### src/rtl/gearbox_pkg.sv
// Shared constants and write-FSM state type for the gearbox packet buffer.
package gearbox_pkg;
    localparam int DATA_W       = 24;
    localparam int DEPTH_DEF    = 64;
    localparam int MAX_PKTS_DEF = 8;

    typedef logic [0:0] wr_state_t;
    localparam wr_state_t WRITE = 1'b0;
    localparam wr_state_t DROP  = 1'b1;
endpackage

### src/rtl/pkt_buf_24_if.sv
// Stream bundle between the 32-to-24 gearbox, the packet buffer and its consumer.
interface pkt_buf_24_if
    import gearbox_pkg::*;
#(
    parameter int MAX_PKTS = MAX_PKTS_DEF
);
    // Input has no backpressure: a word transfers on every clk edge with data_in_en high.
    // Output transfers on a clk edge with data_out_valid && data_out_ready; once valid is
    // raised, data_out, data_out_last and data_out_valid hold until that transfer.
    logic [DATA_W-1:0]         data_in;
    logic                      data_in_last;
    logic                      data_in_en;
    logic [DATA_W-1:0]         data_out;
    logic                      data_out_last;
    logic                      data_out_valid;
    logic                      data_out_ready;
    logic                      pkt_drop;
    logic [$clog2(MAX_PKTS):0] pkt_count;
    wr_state_t                 wr_state;

    modport master (
        output data_in, data_in_last, data_in_en, data_out_ready,
        input  data_out, data_out_last, data_out_valid, pkt_drop, pkt_count, wr_state
    );

    modport slave (
        input  data_in, data_in_last, data_in_en, data_out_ready,
        output data_out, data_out_last, data_out_valid, pkt_drop, pkt_count, wr_state
    );
endinterface

### src/rtl/pkt_buf_ram.sv
// Word store for the packet buffer: synchronous write, combinational read, {last, data}.
module pkt_buf_ram
    import gearbox_pkg::*;
#(
    parameter int DEPTH = DEPTH_DEF,
    parameter int WIDTH = DATA_W + 1
) (
    input  logic                     clk,
    input  logic                     we_i,
    input  logic [$clog2(DEPTH)-1:0] waddr_i,
    input  logic [WIDTH-1:0]         wdata_i,
    input  logic [$clog2(DEPTH)-1:0] raddr_i,
    output logic [WIDTH-1:0]         rdata_o
);
    logic [WIDTH-1:0] mem_q [DEPTH];

    always_ff @(posedge clk) begin
        if (we_i) begin
            mem_q[waddr_i] <= wdata_i;
        end
    end

    assign rdata_o = mem_q[raddr_i];
endmodule

### src/rtl/pkt_buf_24.sv
// Store-and-forward packet buffer: a packet is released only after its last word is stored.
// Define GEARBOX_PKT_LEN_EN to add the pkt_len output and its per-packet length queue.
module pkt_buf_24
    import gearbox_pkg::*;
#(
    parameter int DEPTH    = DEPTH_DEF,
    parameter int MAX_PKTS = MAX_PKTS_DEF
) (
    input  logic             clk,
    input  logic             reset_n,
    pkt_buf_24_if.slave      bus
`ifdef GEARBOX_PKT_LEN_EN
    ,
    output logic [$clog2(DEPTH):0] pkt_len
`endif
);
    localparam int AW = $clog2(DEPTH);
    localparam int PW = AW + 1;
    localparam int CW = $clog2(MAX_PKTS) + 1;
    localparam logic [PW-1:0] FULL_LVL = PW'(DEPTH);
    localparam logic [CW-1:0] CNT_MAX  = CW'(MAX_PKTS);

    wr_state_t         wr_state_q, wr_state_d;
    logic [PW-1:0]     wr_ptr_q, wr_ptr_d;
    logic [PW-1:0]     wr_commit_q, wr_commit_d;
    logic [PW-1:0]     rd_ptr_q, rd_ptr_d;
    logic [CW-1:0]     pkt_count_q, pkt_count_d;
    logic [DATA_W-1:0] dout_q, dout_d;
    logic              dout_last_q, dout_last_d;
    logic              dout_valid_q, dout_valid_d;
    logic              pkt_drop_q, pkt_drop_d;
    logic              full, accept, we, commit, load, pop;
    logic [DATA_W:0]   rdata;

    // Pointers carry one extra wrap bit so full and empty are distinguishable.
    assign full   = (wr_ptr_q - rd_ptr_q) == FULL_LVL;
    assign accept = !full && (pkt_count_q < CNT_MAX);

    pkt_buf_ram #(
        .DEPTH (DEPTH),
        .WIDTH (DATA_W + 1)
    ) u_ram (
        .clk     (clk),
        .we_i    (we),
        .waddr_i (wr_ptr_q[AW-1:0]),
        .wdata_i ({bus.data_in_last, bus.data_in}),
        .raddr_i (rd_ptr_q[AW-1:0]),
        .rdata_o (rdata)
    );

    always_comb begin
        wr_state_d  = wr_state_q;
        wr_ptr_d    = wr_ptr_q;
        wr_commit_d = wr_commit_q;
        pkt_drop_d  = 1'b0;
        we          = 1'b0;
        commit      = 1'b0;
        case (wr_state_q)
            WRITE: begin
                if (bus.data_in_en) begin
                    if (accept) begin
                        we       = 1'b1;
                        wr_ptr_d = wr_ptr_q + 1'b1;
                        if (bus.data_in_last) begin
                            commit      = 1'b1;
                            wr_commit_d = wr_ptr_q + 1'b1;
                        end
                    end else begin
                        // Roll back the partial packet; skip the rest of it unless this was its end.
                        wr_ptr_d = wr_commit_q;
                        if (bus.data_in_last) begin
                            pkt_drop_d = 1'b1;
                        end else begin
                            wr_state_d = DROP;
                        end
                    end
                end
            end
            DROP: begin
                if (bus.data_in_en && bus.data_in_last) begin
                    wr_state_d = WRITE;
                    pkt_drop_d = 1'b1;
                end
            end
            default: wr_state_d = WRITE;
        endcase
    end

    assign pop  = dout_valid_q && bus.data_out_ready && dout_last_q;
    assign load = (rd_ptr_q != wr_commit_q) && (!dout_valid_q || bus.data_out_ready);

    always_comb begin
        rd_ptr_d     = rd_ptr_q;
        dout_d       = dout_q;
        dout_last_d  = dout_last_q;
        dout_valid_d = dout_valid_q;
        if (load) begin
            rd_ptr_d     = rd_ptr_q + 1'b1;
            dout_d       = rdata[DATA_W-1:0];
            dout_last_d  = rdata[DATA_W];
            dout_valid_d = 1'b1;
        end else if (dout_valid_q && bus.data_out_ready) begin
            dout_valid_d = 1'b0;
        end
    end

    always_comb begin
        case ({commit, pop})
            2'b10:   pkt_count_d = pkt_count_q + 1'b1;
            2'b01:   pkt_count_d = pkt_count_q - 1'b1;
            default: pkt_count_d = pkt_count_q;
        endcase
    end

    always_ff @(posedge clk) begin
        if (!reset_n) begin
            wr_state_q   <= WRITE;
            wr_ptr_q     <= '0;
            wr_commit_q  <= '0;
            rd_ptr_q     <= '0;
            pkt_count_q  <= '0;
            dout_q       <= '0;
            dout_last_q  <= 1'b0;
            dout_valid_q <= 1'b0;
            pkt_drop_q   <= 1'b0;
        end else begin
            wr_state_q   <= wr_state_d;
            wr_ptr_q     <= wr_ptr_d;
            wr_commit_q  <= wr_commit_d;
            rd_ptr_q     <= rd_ptr_d;
            pkt_count_q  <= pkt_count_d;
            dout_q       <= dout_d;
            dout_last_q  <= dout_last_d;
            dout_valid_q <= dout_valid_d;
            pkt_drop_q   <= pkt_drop_d;
        end
    end

    assign bus.data_out       = dout_q;
    assign bus.data_out_last  = dout_last_q;
    assign bus.data_out_valid = dout_valid_q;
    assign bus.pkt_drop       = pkt_drop_q;
    assign bus.pkt_count      = pkt_count_q;
    assign bus.wr_state       = wr_state_q;

`ifdef GEARBOX_PKT_LEN_EN
    localparam int LW = (MAX_PKTS > 1) ? $clog2(MAX_PKTS) : 1;

    logic [PW-1:0] len_mem_q [MAX_PKTS];
    logic [LW-1:0] len_wr_q, len_rd_q;

    // Length queue advances in lockstep with pkt_count, so its head is the packet on data_out.
    always_ff @(posedge clk) begin
        if (!reset_n) begin
            len_wr_q <= '0;
            len_rd_q <= '0;
        end else begin
            if (commit) begin
                len_mem_q[len_wr_q] <= wr_ptr_d - wr_commit_q;
                len_wr_q <= (len_wr_q == LW'(MAX_PKTS - 1)) ? '0 : len_wr_q + 1'b1;
            end
            if (pop) begin
                len_rd_q <= (len_rd_q == LW'(MAX_PKTS - 1)) ? '0 : len_rd_q + 1'b1;
            end
        end
    end

    assign pkt_len = len_mem_q[len_rd_q];
`endif
endmodule

### src/flat_wrapper.sv
// flat-port wrapper written by rule: the top's interface ports become plain ports
module pkt_buf_24_flat import gearbox_pkg::*;
#(
    parameter int DEPTH    = DEPTH_DEF,
    parameter int MAX_PKTS = MAX_PKTS_DEF
)
  (clk, reset_n, bus_data_in, bus_data_in_last, bus_data_in_en, bus_data_out_ready, bus_data_out, bus_data_out_last, bus_data_out_valid, bus_pkt_drop, bus_pkt_count, bus_wr_state);
  pkt_buf_24_if #(.MAX_PKTS(MAX_PKTS)) bus_i ();
  input  logic clk;
  input  logic reset_n;
  input wire logic [$bits(bus_i.data_in)-1:0] bus_data_in;
  input wire logic [$bits(bus_i.data_in_last)-1:0] bus_data_in_last;
  input wire logic [$bits(bus_i.data_in_en)-1:0] bus_data_in_en;
  input wire logic [$bits(bus_i.data_out_ready)-1:0] bus_data_out_ready;
  output wire logic [$bits(bus_i.data_out)-1:0] bus_data_out;
  output wire logic [$bits(bus_i.data_out_last)-1:0] bus_data_out_last;
  output wire logic [$bits(bus_i.data_out_valid)-1:0] bus_data_out_valid;
  output wire logic [$bits(bus_i.pkt_drop)-1:0] bus_pkt_drop;
  output wire logic [$bits(bus_i.pkt_count)-1:0] bus_pkt_count;
  output wire logic [$bits(bus_i.wr_state)-1:0] bus_wr_state;
  assign bus_i.data_in = bus_data_in;
  assign bus_i.data_in_last = bus_data_in_last;
  assign bus_i.data_in_en = bus_data_in_en;
  assign bus_i.data_out_ready = bus_data_out_ready;
  assign bus_data_out = bus_i.data_out;
  assign bus_data_out_last = bus_i.data_out_last;
  assign bus_data_out_valid = bus_i.data_out_valid;
  assign bus_pkt_drop = bus_i.pkt_drop;
  assign bus_pkt_count = bus_i.pkt_count;
  assign bus_wr_state = bus_i.wr_state;
  pkt_buf_24 #(.DEPTH(DEPTH), .MAX_PKTS(MAX_PKTS)) u_core (.clk(clk), .reset_n(reset_n), .bus(bus_i));
endmodule
### config.mk
export PLATFORM = ihp-sg13g2
export DESIGN_NAME = pkt_buf_24_flat
export DESIGN_NICKNAME = d
export VERILOG_FILES = /design/src/rtl/gearbox_pkg.sv /design/src/rtl/pkt_buf_24_if.sv /design/src/rtl/pkt_buf_ram.sv /design/src/rtl/pkt_buf_24.sv /design/src/flat_wrapper.sv
export SDC_FILE = /design/constraint.sdc
export NUM_CORES = 2
export LEC_CHECK = 0
export BUFFER_PORTS_ARGS = -buffer_cell sg13g2_buf_2
export CAP_MARGIN = 25
export CORE_MARGIN = 30
export CORE_UTILIZATION = 55
export CTS_BUF_LIST = sg13g2_buf_8
export DETAILED_ROUTE_END_ITERATION = 10
export PLACE_DENSITY_LB_ADDON = 0.1
export SLEW_MARGIN = 10
export SYNTH_ARGS = -nofsm -noshare
export SYNTH_HDL_FRONTEND = slang
export SYNTH_SLANG_ARGS = --single-unit
### constraint.sdc
create_clock -name clk -period 1.7 [get_ports clk]
set_input_delay 0.34 -clock clk [delete_from_list [all_inputs] [get_ports clk]]
set_output_delay 0.34 -clock clk [all_outputs]
set_load 0.02 [all_outputs]
### Word-level counts from Yosys, hierarchy flattened

Memories as Yosys holds them, arrays and structs flattened. A register that Yosys moved wholly into a read port is not among the register bits.
Index checks and enable logic that the tools add are counted.

| word-level totals | value |
|---|---|
| output and inout port bits | 32 |
| word-level logic and storage cells | 54 |
| RAM bits | 1600 |
| bits of input ports | 29 |
| register bits after elaboration | 28 |
| memories | 1 |

| operators by class | value |
|---|---|
| reduce and logical (&&, ||, !) cells | 13 |
| magnitude comparators | 1 |
| equality and inequality tests | 4 |
| mux-type cells | 22 |
| bitwise gates (word level) | 1 |
| $add $sub $neg | 5 |

Memory list:

| name | depth | bits a word | rd ports | clocked after Yosys merged registers in | write ports | RTL line | source |
|---|---|---|---|---|---|---|---|
| u_core.u_ram.mem_q | 64 | 25 | 1 | 1 | 1 | pkt_buf_ram.sv:15 | `logic [WIDTH-1:0] mem_q [DEPTH];` |

Operators by type and width:

| cell | count |
|---|---|
| $mux 1 | 18 |
| $add 7x1->7 const B | 2 |
| $pmux 4 s2 | 1 |
| $eq 7x7->1 const B | 1 |
| $mux 7 | 1 |
| $ne 7x7->1 | 1 |
| $sub 7x7->7 | 1 |
| $logic_and 1x1->1 | 5 |
| $add 4x1->4 const B | 1 |
| $lt 4x4->1 const B | 1 |
| $pmux 1 s2 | 2 |
| $reduce_and 4->1 | 1 |
| $reduce_bool 2->1 | 2 |
| $sub 4x1->4 const B | 1 |
| $logic_not 1->1 | 3 |
| $eq 2x1->1 const B | 1 |
| $eq 2x2->1 const B | 1 |
| $reduce_and 2->1 | 1 |
| $logic_or 1x1->1 | 1 |
| $not 1->1 | 1 |

### Longest topological paths before layout

| logic depth | value |
|---|---|
| depth in word-level cells | 9 |
| depth in mapped cells | 13 |
| depth with buffers taken out | 7 |

### Hierarchy

A second synthesis with hierarchy kept.

| second synthesis, totals | value |
|---|---|
| cells, all modules | 4973 |
| area, all modules | 142515.5 um2 |

By module, submodules not included:

| module | area each (um2) | times used | seq. area each (um2) | cells an instance |
|---|---|---|---|---|
| pkt_buf_ram | 137504.4 | 1 | 78382.1 | 4681 |
| pkt_buf_24 | 5011.1 | 1 | 2596.4 | 292 |

### Worst setup path after synthesis

No wires, ideal clock.

| path | value |
|---|---|
| kind | register to register |
| from | register u_core.wr_ptr_q[0] |
| to | memory u_core.u_ram.mem_q[52][10] (netlist name) |
| stages on the path, launching flop included | 13 |
| setup time | 0.122 ns |
| slack | 0.201 ns |
| arrival | 1.376 ns |
| required time | 1.578 ns |
| buffers on the path | 5 |
| period minus slack after synthesis | 1.499 ns |
| path through | dfrbpq_1 > buf_16 > xor2_1 > nor4_1 > a21o_1 > buf_8 > nor3_2 > nand2_2 > buf_8 > nor2_2 > buf_8 > buf_16 > mux2_1 |

| on the way | value |
|---|---|
| longest elaborated chain between the ends | 9 |

RTL lines:

| element | RTL line | source |
|---|---|---|
| from (decl) | pkt_buf_24.sv:24 | `logic [PW-1:0] wr_ptr_q, wr_ptr_d;` |
| from (signal assigned) | pkt_buf_24.sv:128 | `wr_ptr_q <= wr_ptr_d;` |
| $sub 7x7->7 | pkt_buf_24.sv:36 | `assign full = (wr_ptr_q - rd_ptr_q) == FULL_LVL;` |
| $eq 7x7->1 | pkt_buf_24.sv:36 |  |
| $logic_not 1->1 | pkt_buf_24.sv:37 | `assign accept = !full && (pkt_count_q < CNT_MAX);` |
| $logic_and 1x1->1 | pkt_buf_24.sv:37 |  |
| $mux 1 | pkt_buf_24.sv:61 | `if (accept) begin` |
| $mux 1 | pkt_buf_24.sv:60 | `if (bus.data_in_en) begin` |
| $mux 1 | pkt_buf_24.sv:58 | `case (wr_state_q)` |
| $mux 1 | pkt_buf_ram.sv:18 | `if (we_i) begin` |
| $mux 1 (not written as such) | pkt_buf_ram.sv:19 | `mem_q[waddr_i] <= wdata_i;` |
| to (decl) | pkt_buf_ram.sv:15 |  |

Parallel ways exist; a longest one is shown, timed or not.

### Worst setup path in the final report

| path | value |
|---|---|
| from | register u_core.rd_ptr_q[0] |
| to | register u_core.dout_last_q, in the netlist u_core.bus.data_out_last (read register of u_core.u_ram.mem_q) |

| on the way | value |
|---|---|
| longest elaborated chain between the ends | 2 |

RTL lines:

| element | RTL line | source |
|---|---|---|
| from (decl) | pkt_buf_24.sv:26 | `logic [PW-1:0] rd_ptr_q, rd_ptr_d;` |
| from (signal assigned) | pkt_buf_24.sv:130 | `rd_ptr_q <= rd_ptr_d;` |
| $ne 7x7->1 | pkt_buf_24.sv:90 | `assign load = (rd_ptr_q != wr_commit_q) && (!dout_valid_q \|\| bus.data_out_ready);` |
| $logic_and 1x1->1 | pkt_buf_24.sv:90 |  |
| to (decl) | pkt_buf_24.sv:29 | `logic dout_last_q, dout_last_d;` |

Parallel ways exist; a longest one is shown, timed or not.
A chain may end at the register's enable or synchronous reset.

==> impl_metrics.xml <==
<?xml version="1.0" encoding="UTF-8"?>
<metrics>
  <group name="cts">
    <metric name="clkLatencyLatePin" unit="ps">530</metric>
    <metric name="tritoncts_clock_tree" unit="">built</metric>
    <metric name="clock_sink_count" unit="">1653</metric>
    <metric name="ctsLongestPathBuffers" unit="">4</metric>
    <metric name="cts_inserted_buffers" unit="">256</metric>
    <metric name="cts_htree_levels" unit="">5</metric>
    <metric name="clkSlewWorstSetupHoldPaths" unit="ps">40</metric>
    <metric name="root_buffer_master" unit="">sg13g2_buf_8</metric>
  </group>
  <group name="routing">
    <metric name="postRouteAntennaNets" unit="">0</metric>
    <metric name="routed-via-count" unit="">46200</metric>
    <metric name="routed-wl-metal3" unit="um">140000</metric>
    <metric name="detail_route.drc_violations" unit="">0</metric>
    <metric name="count_of_tritonroute_iterations_in_the_first_routing_pass" unit="">5</metric>
    <metric name="dr_wl_cell" unit="um">39.1</metric>
    <metric name="metal4WireLength" unit="um">5730</metric>
    <metric name="detail_route.vias_per_cell" unit="">6.04</metric>
    <metric name="wl" unit="um">300000</metric>
    <metric name="detail_route.wirelength.metal2" unit="um">152000</metric>
    <metric name="detail_route.iter0.violations" unit="">2180</metric>
  </group>
  <group name="sta">
    <metric name="final_period_minus_worst_setup_slack" unit="ps">1980</metric>
    <metric name="worst_slack" unit="ps">-280</metric>
    <metric name="total_negative_setup_slacks" unit="ps">-242050</metric>
    <metric name="finalSetupViolations" unit="">1585</metric>
    <metric name="fin_crit_sh" unit="">1.16</metric>
    <metric name="fmaxAchievable" unit="MHz">505</metric>
    <metric name="drv_fanout" unit="">2</metric>
    <metric name="max_slew_margin" unit="">0.764</metric>
    <metric name="final.setup_skew" unit="ps">37.1</metric>
    <metric name="rsz0062_at_grt" unit="">true</metric>
    <metric name="finalHoldViolations" unit="">0</metric>
    <metric name="worst_pin_slew" unit="ps">592</metric>
    <metric name="maxSlewViolCount" unit="">0</metric>
  </group>
  <group name="yosys">
    <metric name="postSynthAreaPerCell" unit="sq um">28.5</metric>
    <metric name="syn-instance-count" unit="">5031</metric>
    <metric name="yosys.cell_types.count" unit="">34</metric>
    <metric name="synth_sequential_area_ratio" unit="">0.564</metric>
    <metric name="mappedNetlistArea" unit="sq um">143000</metric>
    <metric name="synthesis.yosys.warnings" unit="">1</metric>
    <metric name="synth_seq_cells" unit="">1653</metric>
    <metric name="ys_dominant_reg_cell" unit="">sg13g2_dfrbpq_1</metric>
  </group>
  <group name="power_and_ir_drop">
    <metric name="power.leakage" unit="nW">6810</metric>
    <metric name="pwr_total" unit="mW">96.8</metric>
    <metric name="irDropWorstVdd" unit="mV">12.9</metric>
    <metric name="cell_area_power_density" unit="nW/um^2">558</metric>
  </group>
  <group name="global_route">
    <metric name="first_pass_grt_wire_length" unit="um">428000</metric>
    <metric name="antenna_violations_before_repair" unit="">12</metric>
    <metric name="grt_max_degree" unit="">17</metric>
    <metric name="track_usage" unit="">0.116</metric>
    <metric name="gr-total-overflow" unit="">0</metric>
    <metric name="vias_in_the_first_global_route" unit="">50300</metric>
  </group>
  <group name="floorplan">
    <metric name="pin_count" unit="">61</metric>
    <metric name="floorplan.die.width" unit="um">571</metric>
    <metric name="floorplan.die_area" unit="sq um">326000</metric>
    <metric name="tapCellCount" unit="">0</metric>
    <metric name="placement_rows" unit="">135</metric>
    <metric name="initial_core_util" unit="">0.551</metric>
    <metric name="die_h" unit="um">571</metric>
    <metric name="fp.coreArea" unit="sq um">260000</metric>
  </group>
  <group name="critical_path">
    <metric name="origin_of_the_worst_setup_path" unit="">u_core.rd_ptr_q[0]</metric>
    <metric name="maximum_net_fanout_on_the_critical_path" unit="">6</metric>
    <metric name="timing.critical_path.to_type" unit="">flip-flop</metric>
    <metric name="r2r-start" unit="">u_core.rd_ptr_q[0]</metric>
    <metric name="arrival" unit="ps">2380</metric>
    <metric name="timing.critical_path.from_type" unit="">flip-flop</metric>
    <metric name="critical_path_required" unit="ps">2100</metric>
    <metric name="critPathKind" unit="">flip-flop to flip-flop</metric>
  </group>
  <group name="status">
    <metric name="outcome" unit="">finished with violations</metric>
    <metric name="violated_checks" unit="">max-fanout violations, negative setup slack</metric>
  </group>
  <group name="placed_design">
    <metric name="post-place-cells" unit="">7272</metric>
    <metric name="port_buffers" unit="">60</metric>
    <metric name="gpl.final_weighted_congestion" unit="">0.502</metric>
    <metric name="dp_hpwl" unit="um">227000</metric>
  </group>
  <group name="hold_path">
    <metric name="hold_path_startpoint" unit="">bus_data_in[10]</metric>
    <metric name="min-delay-path-class" unit="">primary input to flip-flop</metric>
  </group>
  <group name="job">
    <metric name="timing.max_cap.violations" unit="">0</metric>
  </group>
  <group name="finish">
    <metric name="final_net_count" unit="">7664</metric>
    <metric name="layout.cells.most_common_list" unit="">sg13g2_mux2_1, sg13g2_tiehi, sg13g2_dfrbpq_1, sg13g2_buf_8, sg13g2_buf_1</metric>
    <metric name="synthToLayoutAreaGrowth" unit="%">20.8</metric>
    <metric name="multi_input_comb_area" unit="sq um">53100</metric>
    <metric name="final_cells" unit="">7653</metric>
    <metric name="drive_gt1_frac" unit="">0.154</metric>
    <metric name="most_common_cell_after_layout_fill_and_taps_aside" unit="">sg13g2_mux2_1</metric>
    <metric name="sequential_cell_area" unit="sq um">81000</metric>
    <metric name="final.fill_count" unit="">11100</metric>
  </group>
</metrics>
==> sequential cells by signal, indices dropped and copies added, names as in the netlist <==
register	cells
u_core.bus.data_out_last	1
u_core.bus.pkt_count	4
u_core.bus.data_out	24
u_core.bus.data_out_valid	1
u_core.wr_commit_q	7
u_core.rd_ptr_q	7
u_core.wr_ptr_q	7
u_core.bus.wr_state	1
u_core.bus.pkt_drop	1
u_core.u_ram.mem_q	1600
==> final timing paths <==
| kind | endpoint | slack [ps] | cells after the start |
|---|---|---|---|
| setup / recovery | u_core.bus.data_out_last | -280 | 15 |
| hold / removal | u_core.u_ram.mem_q[44][10] | 130 | 2 |
| setup reg to reg | u_core.bus.data_out_last | -280 | 15 |
| hold reg to reg | u_core.u_ram.mem_q[29][7] | 320 | 1 |
==> worst max-delay path: stages, from the launching register on <==
cell	delay [ps]
sg13g2_dfrbpq_2	210
sg13g2_buf_8	90
sg13g2_buf_16	80
sg13g2_buf_1	110
sg13g2_buf_16	90
sg13g2_buf_16	60
sg13g2_buf_16	60
sg13g2_buf_16	70
sg13g2_buf_16	70
sg13g2_buf_16	70
sg13g2_mux4_1	210
sg13g2_mux2_2	170
sg13g2_a221oi_1	300
sg13g2_nor3_2	80
sg13g2_nor2_2	140
sg13g2_nor2_1	60
==> cell usage after synthesis (22+ instances only) <==
cell type	instances	area share
sg13g2_mux2_1	1709	0.22
sg13g2_dfrbpq_1	1653	0.56
sg13g2_mux4_1	407	0.11
sg13g2_buf_1	227	0.011
sg13g2_buf_8	137	0.023
sg13g2_o21ai_1	96	0.0061
sg13g2_nor2_1	83	0.0042
sg13g2_buf_4	82	0.0083
sg13g2_nand2_1	82	0.0041
sg13g2_a21oi_1	71	0.0045
sg13g2_buf_2	65	0.0041
sg13g2_buf_16	63	0.020
sg13g2_a22oi_1	53	0.0040
sg13g2_nand2b_1	43	0.0027
sg13g2_nor2_2	37	0.0028
sg13g2_nor3_1	28	0.0018
sg13g2_and2_1	26	0.0016
sg13g2_nand3_1	26	0.0016
sg13g2_nand2_2	25	0.0019
sg13g2_a221oi_1	23	0.0023
sg13g2_nor2b_1	22	0.0014
==> layout make-up <==
cell class                      instances  share of cell area
Multi-Input combinational cell       2791               0.306
Clock inverter                          2           0.0000733
Tie cell                             1653              0.0692
Timing Repair Buffer                 1268               0.120
Sequential cell                      1653               0.467
Antenna cell                            3           0.0000942
Clock buffer                          271              0.0369
Inverter                               12            0.000398
==> power by group <==
group	switching [mW]	internal, mW
sequential	0.703	54.6
clock	9.96	11.7
combinational	7.61	12.2
total	18.3	78.5
==> through the flow <==
step	instance area, sq um	utilization	setup slack [ps]	hold WS (ps)
after floorplan	155000	-	201	291
after global placement	163000	0.628	-492	306
after detailed placement	163000	0.628	-590	308
after CTS	172000	0.661	-307	5.53
after global routing	173000	0.666	-393	15.3
final	173000	0.666	-280	126
==> cell families (layout without fill, tap and decap cells) <==
logic type	Yosys count	after routing	share of synthesized area
AO/OA/AOI/OAI	251	251	0.0176
XOR/XNOR	28	28	0.00283
buffers and inverters	586	1553	0.0668
flip-flops	1653	1653	0.564
multiplexers	2116	2116	0.324
other	1	1656	0.0000506
AND/OR/NAND/NOR	396	396	0.0241
==> layer usage <==
layer   vias up  global-route usage  part of all wire
Metal1    23800                   -                 -
Metal2    21800               0.265              0.51
Metal3      568               0.201              0.47
Metal4       22             0.00285             0.019
Metal5        -             0.00133            0.0032
==> repair_timing <==
action / in CTS / in global routing
endpoints found under the setup margin: 1407 / 1638
hold endpoints to repair: 1 / 3
pin swaps: 57 / 22
resized for setup: 218 / 68
setup buffers: 66 / 41
hold buffers: 1 / 2
Power figures use the tool's default switching activity.
